## config.mk

```make
export PLATFORM = asap7
export DESIGN_NAME = vga_sync_gen
export DESIGN_NICKNAME = d
export VERILOG_FILES = /design/src/rtl/vga_timing_pkg.sv /design/src/rtl/vga_sync_gen_pix_tick_gen.sv /design/src/rtl/vga_sync_gen.sv
export SDC_FILE = /design/constraint.sdc
export NUM_CORES = 1
export LEC_CHECK = 0
export BUFFER_PORTS_ARGS = -buffer_cell BUFx4_ASAP7_75t_R
export CAP_MARGIN = 20
export CELL_PAD_IN_SITES_DETAIL_PLACEMENT = 1
export CELL_PAD_IN_SITES_GLOBAL_PLACEMENT = 2
export CORE_MARGIN = 1.2
export CORE_UTILIZATION = 32
export CORNER = WC
export DETAILED_ROUTE_END_ITERATION = 10
export GPL_TIMING_DRIVEN = 0
export MAX_ROUTING_LAYER = M5
export PLACE_DENSITY_LB_ADDON = 0.2
export REMOVE_ABC_BUFFERS = 1
export SYNTH_ARGS = -nofsm -noshare
export SYNTH_HDL_FRONTEND = slang
export SYNTH_SLANG_ARGS = --single-unit
export TNS_END_PERCENT = 50
```

## constraint.sdc

```tcl
# times in ps, capacitances in fF
create_clock -name clk -period 670 [get_ports clk]
set_clock_uncertainty 10 [all_clocks]
set_input_delay 134 -clock clk [delete_from_list [all_inputs] [get_ports clk]]
set_output_delay 134 -clock clk [all_outputs]
set_load 2 [all_outputs]
```

## src/rtl/vga_timing_pkg.sv

```systemverilog
// vga_timing_pkg: shared 640x480@60 timing constants, window bounds
// and small counter helpers for the sync generator and draw stages.
package vga_timing_pkg;

    localparam int unsigned CNT_W = 10;

    typedef logic [CNT_W-1:0] cnt_t;

    localparam int unsigned VGA_H_SYNC  = 96;
    localparam int unsigned VGA_H_BP    = 48;
    localparam int unsigned VGA_H_ACT   = 640;
    localparam int unsigned VGA_H_TOTAL = 800;

    localparam int unsigned VGA_V_SYNC  = 2;
    localparam int unsigned VGA_V_BP    = 33;
    localparam int unsigned VGA_V_ACT   = 480;
    localparam int unsigned VGA_V_TOTAL = 525;

    // Active window, half-open [LO, HI)
    localparam int unsigned VGA_H_ACT_LO = VGA_H_SYNC + VGA_H_BP;
    localparam int unsigned VGA_H_ACT_HI = VGA_H_ACT_LO + VGA_H_ACT;
    localparam int unsigned VGA_V_ACT_LO = VGA_V_SYNC + VGA_V_BP;
    localparam int unsigned VGA_V_ACT_HI = VGA_V_ACT_LO + VGA_V_ACT;

    function automatic logic in_win(
        input cnt_t c,
        input cnt_t lo,
        input cnt_t hi
    );
        return (c >= lo) && (c < hi);
    endfunction

    function automatic cnt_t wrap_inc(
        input cnt_t c,
        input cnt_t last
    );
        return (c == last) ? '0 : c + cnt_t'(1);
    endfunction

endpackage

```

## src/rtl/vga_sync_gen_pix_tick_gen.sv

```systemverilog
// pix_tick_gen: clk/2 pixel enable, low in the first cycle after reset.
// Ports: clk, reset (sync, active high), o_pix_tick.
module pix_tick_gen (
    input  logic clk,
    input  logic reset,
    output logic o_pix_tick
);

    logic r_tick;

    always_ff @(posedge clk) begin
        if (reset) begin
            r_tick <= 1'b0;
        end else begin
            r_tick <= ~r_tick;
        end
    end

    assign o_pix_tick = r_tick;

endmodule

```

## src/rtl/vga_sync_gen.sv

```systemverilog
// vga_sync_gen: pixel/line counters with registered sync, window and
// frame-start decode. Ports: clk, reset, HCounter, VCounter, hsync,
// vsync, video_on, pix_tick, frame_start.
module vga_sync_gen
    import vga_timing_pkg::*;
#(
    parameter int unsigned H_SYNC  = VGA_H_SYNC,
    parameter int unsigned H_BP    = VGA_H_BP,
    parameter int unsigned H_ACT   = VGA_H_ACT,
    parameter int unsigned H_TOTAL = VGA_H_TOTAL,
    parameter int unsigned V_SYNC  = VGA_V_SYNC,
    parameter int unsigned V_BP    = VGA_V_BP,
    parameter int unsigned V_ACT   = VGA_V_ACT,
    parameter int unsigned V_TOTAL = VGA_V_TOTAL
) (
    input  logic       clk,
    input  logic       reset,
    output logic [9:0] HCounter,
    output logic [9:0] VCounter,
    output logic       hsync,
    output logic       vsync,
    output logic       video_on,
    output logic       pix_tick,
    output logic       frame_start
);

    localparam cnt_t H_LAST = cnt_t'(H_TOTAL - 1);
    localparam cnt_t V_LAST = cnt_t'(V_TOTAL - 1);
    localparam cnt_t HS_END = cnt_t'(H_SYNC);
    localparam cnt_t VS_END = cnt_t'(V_SYNC);
    localparam cnt_t H_LO   = cnt_t'(H_SYNC + H_BP);
    localparam cnt_t H_HI   = cnt_t'(H_SYNC + H_BP + H_ACT);
    localparam cnt_t V_LO   = cnt_t'(V_SYNC + V_BP);
    localparam cnt_t V_HI   = cnt_t'(V_SYNC + V_BP + V_ACT);

    logic w_tick;
    cnt_t w_h_nxt;
    cnt_t w_v_nxt;

    cnt_t r_h;
    cnt_t r_v;
    logic r_hs;
    logic r_vs;
    logic r_von;
    logic r_fs;

    pix_tick_gen u_tick (
        .clk        (clk),
        .reset      (reset),
        .o_pix_tick (w_tick)
    );

    always_comb begin
        w_h_nxt = r_h;
        w_v_nxt = r_v;
        if (w_tick) begin
            w_h_nxt = wrap_inc(r_h, H_LAST);
            if (r_h == H_LAST) begin
                w_v_nxt = wrap_inc(r_v, V_LAST);
            end
        end
    end

    // Decode from the next counter values so the registered flags
    // line up with the counters they describe in the same cycle.
    // Next tick is ~w_tick, hence the inversion in frame_start.
    always_ff @(posedge clk) begin
        if (reset) begin
            r_h   <= '0;
            r_v   <= '0;
            r_hs  <= 1'b0;
            r_vs  <= 1'b0;
            r_von <= 1'b0;
            r_fs  <= 1'b0;
        end else begin
            r_h   <= w_h_nxt;
            r_v   <= w_v_nxt;
            r_hs  <= (w_h_nxt >= HS_END);
            r_vs  <= (w_v_nxt >= VS_END);
            r_von <= in_win(w_h_nxt, H_LO, H_HI) &&
                     in_win(w_v_nxt, V_LO, V_HI);
            r_fs  <= ~w_tick && (w_h_nxt == '0) &&
                     (w_v_nxt == '0);
        end
    end

    assign HCounter    = r_h;
    assign VCounter    = r_v;
    assign hsync       = r_hs;
    assign vsync       = r_vs;
    assign video_on    = r_von;
    assign pix_tick    = w_tick;
    assign frame_start = r_fs;

endmodule

```

**After elaboration in Yosys (flattened, before gate mapping)**

Cells that the tools add are included.

- Logic and storage cells: 30
- Input bits: 2
- Bits in registers: 25
- Output and inout bits: 25

- Add/subtract/negate cells: 2
- Reduce and logical (&&, ||, !) cells: 7
- Multiplexer cells: 5
- $lt $le $gt $ge: 6
- Equality and inequality tests: 2
- Bitwise gates (word level): 1

Operators with widths:

| operator | count |
|---|---|
| 2-to-1 mux 10 bit | 5 |
| adder 10 x 1 -> 10 bit, second input constant | 2 |
| == test 10 bit, second input constant | 2 |
| zero test 10 bit | 2 |
| < comparator 10 bit, second input constant | 2 |
| >= comparator 10 x 2 -> 1 bit, second input constant | 1 |
| >= comparator 10 x 6 -> 1 bit, second input constant | 1 |
| >= comparator 10 x 7 -> 1 bit, second input constant | 1 |
| >= comparator 10 x 8 -> 1 bit, second input constant | 1 |
| logical AND 1 bit | 5 |
| NOT 1 bit | 1 |

**Logic depth before layout (Yosys ltp)**

Gate-level depths: netlist of run 1.

- Depth in word-level cells: 7
- Depth in mapped cells: 8
- Mapped depth without buffers: 7

**By module**

A second synthesis of run 1 with hierarchy kept.

- Cell total of the unflattened synthesis: 168
- Area, all modules: 20.981 sq um

By module, submodules not included:

| module | times used | cells an instance | area an instance (sq um) |
|---|---|---|---|
| vga_sync_gen | 1 | 165 | 20.456 |
| pix_tick_gen | 1 | 3 | 0.525 |

**Worst setup path after synthesis of run 1**

OpenSTA, ideal clock, no wires.

- Kind: flip-flop to flip-flop
- From: reg r_h[2] (netlist: HCounter[2])
- To: reg r_fs (netlist: frame_start)
- Buffers on the path: 1
- Stages on the path, launching flop included: 9
- Data arrival time: 565.0 ps
- Slack: 65.0 ps
- Cells stage by stage: DFFHQNx1 -> OR5x1 -> OR2x2 -> BUFx6f -> OR5x1 -> OR5x1 -> OA22x2 -> NOR2x1 -> AND4x2

- Longest elaborated chain between the ends: 6
- Elaborated cells on any way between the ends: 10
- Those cells by class: add/sub (1); eq/ne (1); mux (4); reduce/logical (4)

Ends and longest elaborated chain:

| element | RTL line | source |
|---|---|---|
| start: declaration | vga_sync_gen.sv:40 | `cnt_t r_h;` |
| start signal: assignment | vga_sync_gen.sv:76 | `r_h <= w_h_nxt;` |
| adder 10 x 1 -> 10 bit or == test 10 bit (tied branches) | vga_timing_pkg.sv:37, vga_sync_gen.sv:58 |  |
| 2-to-1 mux 10 bit | vga_timing_pkg.sv:37 | `return (c == last) ? '0 : c + cnt_t'(1);` |
| 2-to-1 mux 10 bit | vga_sync_gen.sv:56 | `if (w_tick) begin` |
| zero test 10 bit | vga_sync_gen.sv:82 | `r_fs <= ~w_tick && (w_h_nxt == '0) &&` |
| logical AND 1 bit | vga_sync_gen.sv:82 |  |
| logical AND 1 bit * | vga_sync_gen.sv:82 |  |
| end signal: assignment | vga_sync_gen.sv:82 |  |
| end: declaration | vga_sync_gen.sv:45 | `logic r_fs;` |

Mark *: on every way between the ends. The rest lies on a longest branch, timed or not.
A chain may end at the register's enable or synchronous reset.

**Worst setup path in the final report of run 1**

Ends and elaborated chain as after synthesis.

==> results.md, run 1 <==
* Result of the run: finished, final reports clean
* Final Wtd Congestion at 0.5898
* CP top delay family: simple AND/OR/NAND/NOR gates
* Max IR drop VDD at 0.5666 mV
* CP Max Fanout at 9
* Switching share of power at 23.06%
* Starting Density at 32.91%
* Layout cell share with drive strength beyond 1 at 32.81%
* Worst min path class: in -> reg
* Max cap viols at 0
* Largest net degree at the start of global routing at 19
* Most frequent cell after synthesis: INVx1
* Worst Path Buf+Inv at 0
* CP Capture Type: register
* Die ar. at 108.1 sq um
* Flops & latches, synth at 25
* CTS tree: built
* Nets at 195
* Port Buffers at 26
* Routed Antenna Nets at 0
* Post-synth top cells: INVx1 (29), DFFHQNx1 (25), AND3x1 (15)
* Fmax at 1575 MHz
* CP max stage delay at 113 ps
* Worst Tran Pin Value at 208.1 ps
* Antenna Cells at 0
* Setup bufs post-CTS at 0
* Seq/Total Area, Yosys at 35.64%
* Num CTS Buffers at 3
* Clk Latency, worst-skew pair at 75 ps
* Setup TNS Final at 0 ps
* Setup CP Type: reg -> reg
* Leak pwr at 0.3709 uW
* WL/cell at 1.724 um
* Synth-to-Final Area Change at 19.46%
* Period utilization at 94.75%
* Ys flop type: DFFHQNx1
* Hpwl dp at 330.2 um
* Fin crit period at 634.8 ps
* Post-place setup slack at 41.69 ps
* Async SR Flop Fraction at 0%
* # DRC at 0
* Ports at 27
* Overall routing resource usage at 6.446%
* Initial DRC count at 36
* Clk network pwr share at 27.8%
* Top cell type by total area after synthesis: DFFHQNx1
* RSZ-0062 raised after global routing: false
* Cell Area, Synth at 20.46 sq um
* First-pass GRT wire length at 711 um
* Slew Limit Fails at 0
* Synth Warn # at 1
* Pwr Total at 55.13 uW
* Crit path top cell by count: OR5x1
* Final Setup Violations at 0
* Grt ovf at 0
* Vias per cell at 5.872
* CTS Hold Bufs at 0
* First drt pass iteration count at 4
* Internal power at 42.05 uW
* Fin cells at 250
* Final hold viol count at 0
* Slowest CP cell: DFFHQNx1
* Placed Instances at 246
* Post-Syn Instances at 170
* Slew HR at 34.96%
* Placement Rows at 29
* Die width at 10.40 um
* Critical Path AT at 685 ps
* Crit-path cells: OR5x1 -> OR2x2 -> OR5x1 -> OR5x1 -> OA22x2 -> NOR2x1 -> AND4x2
* Clock Tree Buf Depth at 2
* Die Ht at 10.40 um
* Htree depth at 1
* Vias in the first global route at 1516
* Routed WL at 431 um
* Reg clk slew, reported paths at 66 ps
* Worst Path Required at 721 ps
* Combinational share of power at 7.4%
* Power Density at 2256 mW/mm^2
* Synth cell types at 29
* Share of power burned in registers at 64.8%
* CTS root buf: BUFx2
* Cts repair resizes at 0
* Ranking of synthesized cells by area: DFFHQNx1 (36%), AND3x1 (6.4%), INVx1 (6.2%)
* Share of the synthesized area in the top cell type at 35.64%
* Syn Area/Cell at 0.1203 sq um
* Core Box Area at 62.15 sq um
* DR vias at 1468
* Startpoint types: register
* CTS Sinks at 25
* Worst Setup Slack, final at 35.16 ps
* Net Sw Power at 12.71 uW
==> metal layers <==
metal	track usage (%)	part of all wire, %	routed length (um)
M7	-	0	0
M2	11.57	44	191
M6	-	0	0
M3	9.463	47	204
M4	1.618	5.6	24
M5	1.487	2.6	11
==> final cells by class <==
cell class | count | area [sq um]
inverters | 29 | 1.268
fillers | 408 | 37.72
repair buffers | 26 | 2.654
well taps | 58 | 1.691
clock buffers | 4 | 0.2916
multi-input cells | 108 | 11.24
flip-flops and latches | 25 | 7.290
==> placed cells by master, fill, tap and decap left out, drive strengths merged <==
cell     n
OR3      7
XNOR2    7
AND5     2
NAND3    2
AO32     1
OR2      7
INV     29
OA21     2
AND4     5
OAI21    4
OA211    2
AO221    1
OA22     2
AO21     7
AND3    15
AND2    10
XOR2     1
NAND2    9
AO211    1
NOR2    11
OR5      5
BUF     30
AOI21    2
DFFHQN  25
NOR3     1
AO22     1
OR4      3
==> power by group through the flow <==
| stage | logic, uW | clock network (uW) | registers (uW) |
|---|---|---|---|
| after global routing | 4.26 | 16.6 | 35.8 |
| after detailed placement | 4.10 | 0 | 37.2 |
| after global placement | 4.07 | 0 | 37.2 |
| final | 4.07 | 15.3 | 35.7 |
| after CTS | 4.12 | 15.6 | 35.7 |
| after floorplan | 2.62 | 0 | 37.1 |
==> registers in the layout, indices dropped and copies added (netlist names) <==
register and count:
frame_start 1, vsync 1, HCounter 10, u_tick.o_pix_tick 1, VCounter 10, hsync 1, video_on 1
==> through the flow <==
| stage | hold slack, ps | area [sq um] | util (%) |
|---|---|---|---|
| after CTS | 68.17 | 24.44 | 39.32 |
| after detailed placement | 99.58 | 24.14 | 38.85 |
| after global routing | 65.48 | 24.44 | 39.32 |
| final | 67.67 | 24.44 | 39.32 |
| after global placement | 98.66 | 24.14 | 38.85 |
| after floorplan | 92.70 | 19.80 | - |
==> worst paths after layout <==
| path | start | to | slack (ps) | depth (start not counted) |
|---|---|---|---|---|
| max | HCounter[2]$_SDFF_PP0_ | frame_start$_SDFF_PP0_ | 35 | 7 |
| min | reset | vsync$_SDFF_PP0_ | 68 | 2 |
| max reg2reg | HCounter[2]$_SDFF_PP0_ | frame_start$_SDFF_PP0_ | 35 | 7 |
| min reg2reg | HCounter[3]$_SDFF_PP0_ | HCounter[3]$_SDFF_PP0_ | 98 | 2 |
==> logic make-up after synthesis <==
kind of cell	after synthesis	synth area share (%)
buf+inv	37	9.408
xor+xnor	8	6.272
simple gates	77	35.64
flops	25	35.64
compound gates	23	13.04
Note: power is estimated with default switching activity, not from simulation.
==> run 2, diff against run 1 <==
--- a/config.mk
+++ b/config.mk
@@ -10,7 +10,7 @@
 export CELL_PAD_IN_SITES_DETAIL_PLACEMENT = 1
 export CELL_PAD_IN_SITES_GLOBAL_PLACEMENT = 2
 export CORE_MARGIN = 1.2
-export CORE_UTILIZATION = 32
+export CORE_UTILIZATION = 35
 export CORNER = WC
 export DETAILED_ROUTE_END_ITERATION = 10
 export GPL_TIMING_DRIVEN = 0
==> run 2 against run 1 <==
- worst hold slack worse by 5.5 ps
- wire length shrank 0.70%
- die area down 6.6%
- sequential share of layout area fell by 0.30 points
- count of clock-buffer cells in the layout unchanged
- maximum frequency is 0.32% higher
- power is 20% higher
- highest routed layer unchanged
==> results.md, run 2 (synthesis gave the netlist of run 1 again) <==
* Cts repair resizes at 0 (unchanged)
* Die Ht at 10.04 um (-3.4%)
* CP max stage delay at 114 ps (about the same)
* Register Area at 7.290 sq um (unchanged)
* CTS root buf: BUFx2
* Routed WL at 428 um (-0.70%)
* Hpwl dp at 340.3 um (+3.1%)
* RSZ-0062 raised after global routing: false
* Max cap viols at 0 (unchanged)
* First drt pass iteration count at 2 (-2)
* Initial DRC count at 27 (-25%)
* Fill count at 378 (-7.4%)
* Core Box Area at 55.11 sq um (-11%)
* Slew Limit Fails at 0 (unchanged)
* Post-route cell area at 24.68 sq um (+1.0%)
* Worst min path class: in -> reg
* # DRC at 0 (unchanged)
* Vias in the first global route at 1443 (-4.8%)
* M4 WL at 18 um (-25%)
* Critical Path AT at 687 ps (+2 ps)
* First-pass GRT wire length at 694 um (-2.4%)
* Slowest CP cell: DFFHQNx1
* CTS Sinks at 25 (unchanged)
* Reg clk slew, reported paths at 73 ps (+7 ps)
* Worst Path Buf+Inv at 0 (unchanged)
* Htree depth at 1 (unchanged)
* Top sig layer: M5
* CP Max Fanout at 9 (unchanged)
* Die ar. at 100.9 sq um (-6.6%)
* Startpoint types: register
* Final Wtd Congestion at 0.5474 (-7.2%)
* Starting Density at 37.12% (+4.2 points)
* Nets at 195 (unchanged)
* Combinational share of power at 6.1% (-1.3 points)
* Slew HR at 39.90% (+4.9 points)
* Switching share of power at 20.09% (-3.0 points)
* Synth-to-Final Area Change at 20.67%
* Crit path top cell by count: OR5x1
* Most frequent cells in the layout: INVx1 (29), BUFx4 (26), DFFHQNx1 (25)
* Placement Rows at 27 (-6.9%)
* Net Sw Power at 13.34 uW (+5.0%)
* Largest net degree at the start of global routing at 19 (unchanged)
* CP Capture Type: register
* Share of power burned in registers at 53.8% (-11 points)
* Ports at 27 (unchanged)
* Pwr Total at 66.40 uW (+20%)
* Port Buffers at 26 (unchanged)
* Setup CP Type: reg -> reg
* Layout cell share with drive strength beyond 1 at 32.81% (unchanged)
* Most common cell after layout, fill and taps aside: INVx1
* Leak pwr at 0.3798 uW (+2.4%)
* Setup TNS Final at 0 ps (unchanged)
* Worst Path Required at 724 ps (+4 ps)
* Fmax at 1580 MHz (+0.32%)
* Hold depth at 2 (unchanged)
* Routed Antenna Nets at 0 (unchanged)
* Power Density at 2690 mW/mm^2 (+19%)
* Max IR drop VDD at 0.8701 mV (+54%)
* Multi-input logic area at 11.24 sq um (unchanged)
* Num CTS Buffers at 3 (unchanged)
* Period utilization at 94.45% (-0.30 points)
* Cell count along the critical path at 7 (unchanged)
* Final Setup Violations at 0 (unchanged)
* CP top delay family: simple AND/OR/NAND/NOR gates
* WL/cell at 1.740 um (+0.92%)
* Clk network pwr share at 40.1% (+12 points)
* M3 wire len at 201 um (-1.5%)
* Clock Tree Buf Depth at 2 (unchanged)
* Setup bufs post-CTS at 0 (unchanged)
* R2R depth at 7 (unchanged)
* Grt ovf at 0 (unchanged)
* CTS Hold Bufs at 0 (unchanged)
* Antenna Cells at 0 (unchanged)
* Internal power at 52.68 uW (+25%)
* CTS tree: built
* Wl on M2 at 195 um (+2.1%)
* Post-place setup slack at 43.22 ps (+1.528 ps)
* Fin crit period at 632.8 ps (-1.997 ps)
* Die width at 10.04 um (-3.4%)
* Clk Latency, worst-skew pair at 77 ps (+2 ps)
* Worst Setup Slack, final at 37.16 ps (+1.997 ps)
* Overall routing resource usage at 6.960% (+0.51 points)
* Crit-path cells: OR5x1 -> OR2x2 -> OR5x1 -> OR5x1 -> OA22x2 -> NOR2x1 -> AND4x2
* Hold_ws at 62.13 ps (-5.534 ps)
* Worst Tran Pin Value at 192.3 ps (-15.81 ps)
* Dpl cell area at 24.03 sq um (-0.48%)
* DR vias at 1470 (+0.14%)
* Final hold viol count at 0 (unchanged)
* Result of the run: finished, final reports clean
* R2R Setup Slk at 37 ps (+2 ps)
* Vias per cell at 5.976 (+1.8%)
==> run 2: cell count changes in the layout (fill, tap and decap cells not counted) <==
cell	previous run	this run
BUFx2	4	3
BUFx24	0	1
==> run 2: power groups by stage <==
stage          combinational (uW)  sequential, uW  clock [uW]
2_1_floorplan                2.62            37.1           0
6_report                     4.03            35.7        26.6
3_5_place_dp                 4.05            37.2           0
3_3_place_gp                 4.02            37.2           0
4_1_cts                      4.07            35.8        27.3
5_1_grt                      4.28            35.8        27.9
==> run 2: final cells by class <==
type | instances | share of cell area, %
Tap cell | 54 | 6.379
Clock buffer | 4 | 2.658
Inverter | 29 | 5.139
Sequential cell | 25 | 29.53
Timing Repair Buffer | 26 | 10.75
Multi-Input combinational cell | 108 | 45.54
==> run 2: final timing paths <==
kind	startpoint	to
min	reset	vsync$_SDFF_PP0_
max	HCounter[2]$_SDFF_PP0_	frame_start$_SDFF_PP0_
max reg2reg	HCounter[2]$_SDFF_PP0_	frame_start$_SDFF_PP0_
min reg2reg	HCounter[3]$_SDFF_PP0_	HCounter[3]$_SDFF_PP0_
==> run 2: per-layer routing <==
| layer | global-route usage [%] | vias up |
|---|---|---|
| M1 | - | 611 |
| M2 | 12.27 | 789 |
| M3 | 10.39 | 53 |
| M4 | 1.461 | 17 |
| M5 | 1.854 | 0 |
| M6 | - | 0 |
| M7 | - | - |
==> run 2: metrics by stage <==
stage | util, % | instances
after floorplan | - | 162
after global placement | 43.60 | 242
after detailed placement | 43.60 | 242
after CTS | 44.79 | 246
after global routing | 44.79 | 246
final | 44.79 | 246
==> run 3, diff against run 2 <==
--- a/config.mk
+++ b/config.mk
@@ -7,10 +7,8 @@
 export LEC_CHECK = 0
 export BUFFER_PORTS_ARGS = -buffer_cell BUFx4_ASAP7_75t_R
 export CAP_MARGIN = 20
-export CELL_PAD_IN_SITES_DETAIL_PLACEMENT = 1
-export CELL_PAD_IN_SITES_GLOBAL_PLACEMENT = 2
 export CORE_MARGIN = 1.2
-export CORE_UTILIZATION = 35
+export CORE_UTILIZATION = 56
 export CORNER = WC
 export DETAILED_ROUTE_END_ITERATION = 10
 export GPL_TIMING_DRIVEN = 0
==> run 3 against run 2 <==
- combinational power about the same
- via count increased by 0.14%
- die area decreased by 29%
- sequential cell count did not move
- clock power shrank 28%
- worst hold slack better by 3.7 ps
- sequential share of layout area rose by 0.71 points
- non-clock buffer count stayed put
- sequential power hardly changed
- setup slack gained 1.1 ps
- register-to-register slack about the same
- wire length shrank 15%
- critical endpoint unchanged
- largest power group unchanged
==> results.md, run 3 (synthesis gave the netlist of run 1 again) <==
* Routed WL at 364 um (-15%)
* Critical Path AT at 683 ps (-4 ps)
* R2R depth at 7 (unchanged)
* Period utilization at 94.29% (-0.17 points)
* Clk Latency, worst-skew pair at 75 ps (-2 ps)
* RR Endpoint: frame_start$_SDFF_PP0_
* Reg clk slew, reported paths at 67 ps (-6 ps)
* Worst min path class: in -> reg
* Starting Density at 60.19% (+23 points)
* Slew Limit Fails at 0 (unchanged)
* CTS Hold Bufs at 0 (unchanged)
* Slowest CP cell: DFFHQNx1
* Nets at 195 (unchanged)
* CTS Sinks at 25 (unchanged)
* Setup CP Type: reg -> reg
* Port Buffers at 26 (unchanged)
* Overall routing resource usage at 8.454% (+1.5 points)
* Clock Tree Buf Depth at 2 (unchanged)
* Setup TNS Final at 0 ps (unchanged)
* Hold Path Sink: vsync$_SDFF_PP0_
* Max cap viols at 0 (unchanged)
* Layout cell share with drive strength beyond 1 at 32.81% (unchanged)
* Synth-to-Final Area Change at 17.82%
* Die ar. at 71.28 sq um (-29%)
* Hold depth at 2 (unchanged)
* Worst Setup Slack, final at 38.28 ps (+1.118 ps)
* Final Wtd Congestion at 0.5445 (-0.53%)
* RR Startpoint: HCounter[2]$_SDFF_PP0_
* Vias per cell at 6.291 (+5.3%)
* Initial DRC count at 12 (-56%)
* Die Ht at 8.443 um (-16%)
* Grt ovf at 0 (unchanged)
* CP top delay family: simple AND/OR/NAND/NOR gates
* CTS tree: built
* Post-place setup slack at 48.92 ps (+5.703 ps)
* Result of the run: finished, final reports clean
* Worst Path Buf+Inv at 0 (unchanged)
* RSZ-0062 raised after global routing: false
* Ports at 27 (unchanged)
* Startpoint types: register
* Worst Tran Pin Value at 185.9 ps (-6.416 ps)
* Final Setup Violations at 0 (unchanged)
* Die width at 8.443 um (-16%)
* Worst hold path startpoint: reset
* Setup bufs post-CTS at 0 (unchanged)
* Hold_ws at 65.81 ps (+3.675 ps)
* CP Capture Type: register
* Fmax at 1583 MHz (+0.18%)
* First-pass GRT wire length at 597 um (-14%)
* Cts repair resizes at 0 (unchanged)
* Most frequent cells in the layout: INVx1 (29), BUFx4 (26), DFFHQNx1 (25)
* Placement Rows at 21 (-22%)
* Final core utilization at 70.91% (+26 points)
* Routed Antenna Nets at 0 (unchanged)
* Num CTS Buffers at 3 (unchanged)
* Core Box Area at 33.99 sq um (-38%)
* Most common cell after layout, fill and taps aside: INVx1
* R2R Setup Slk at 38 ps (about the same)
* Htree depth at 1 (unchanged)
* Leak pwr at 0.3742 uW (-1.5%)
* Fin crit period at 631.7 ps (-1.119 ps)
* CTS root buf: BUFx2
* CP Max Fanout at 9 (unchanged)
* Slew HR at 41.91% (+2.0 points)
* Largest net degree at the start of global routing at 19 (unchanged)
* Crit path top cell by count: OR5x1
* Power Density at 2445 mW/mm^2 (-9.1%)
* DR vias at 1472 (+0.14%)
* Worst Path Required at 721 ps (-3 ps)
* Hpwl dp at 288.1 um (-15%)
* # DRC at 0 (unchanged)
* Max IR drop VDD at 1.044 mV (+20%)
* Pwr Total at 58.93 uW (-11%)
* CP max stage delay at 114 ps (about the same)
* Vias in the first global route at 1374 (-4.8%)
* WL/cell at 1.556 um (-11%)
* Antenna Cells at 0 (unchanged)
* First drt pass iteration count at 2 (unchanged)
* Final hold viol count at 0 (unchanged)
* Crit-path cells: OR5x1 -> OR2x2 -> OR5x1 -> OR5x1 -> OA22x2 -> NOR2x1 -> AND4x2
run 3: cell types whose count changed in the layout (fill, tap and decap cells not counted):
cell    delta
BUFx24     -1
BUFx10     +1
run 3: report_power, final:
part           switching (uW)  leakage [uW]  internal, uW
Combinational            1.61         0.303          2.11
Sequential              0.472        0.0638          35.2
Clock                    10.6       0.00707          8.56
run 3: layer usage:
layer  up-vias  routed length [um]  track usage, %
M1         611                   -               -
M2         761                 146           14.45
M3          84                 176           13.08
M4          16                  26           1.670
M5           0                  15           2.240
M6           0                   0               -
M7           -                   0               -
run 3: cell type report:
class | instances | area (sq um)
tap | 42 | 1.225
timing repair buffer | 26 | 2.654
clock buffer | 4 | 0.4228
inverter | 29 | 1.268
fill | 179 | 9.885
sequential | 25 | 7.290
multi-input combinational | 108 | 11.24
run 3: worst register-to-register path: cells and delay by family, from the launching register on:
family / cells / stage delay, ps
AO/OA/AOI/OAI: 1 / 50
AND/OR/NAND/NOR: 6 / 445
flip-flops: 1 / 114
run 3: how the worst max path moves through the flow:
stage / startpoint / endpoint / slack, ps / cells after the start
floorplan: HCounter[2]$_SDFF_PP0_ / frame_start$_SDFF_PP0_ / 80 / 7
global placement: HCounter[2]$_SDFF_PP0_ / frame_start$_SDFF_PP0_ / 52 / 7
detailed placement: HCounter[2]$_SDFF_PP0_ / frame_start$_SDFF_PP0_ / 49 / 7
CTS: HCounter[2]$_SDFF_PP0_ / frame_start$_SDFF_PP0_ / 44 / 7
global route: HCounter[2]$_SDFF_PP0_ / frame_start$_SDFF_PP0_ / 27 / 7
finish: HCounter[2]$_SDFF_PP0_ / frame_start$_SDFF_PP0_ / 38 / 7
run 3: stage by stage:
step                cell area (sq um)  instances
floorplan                       19.80        162
global placement                23.68        230
detailed placement              23.68        230
CTS                             24.10        234
global route                    24.10        234
finish                          24.10        234
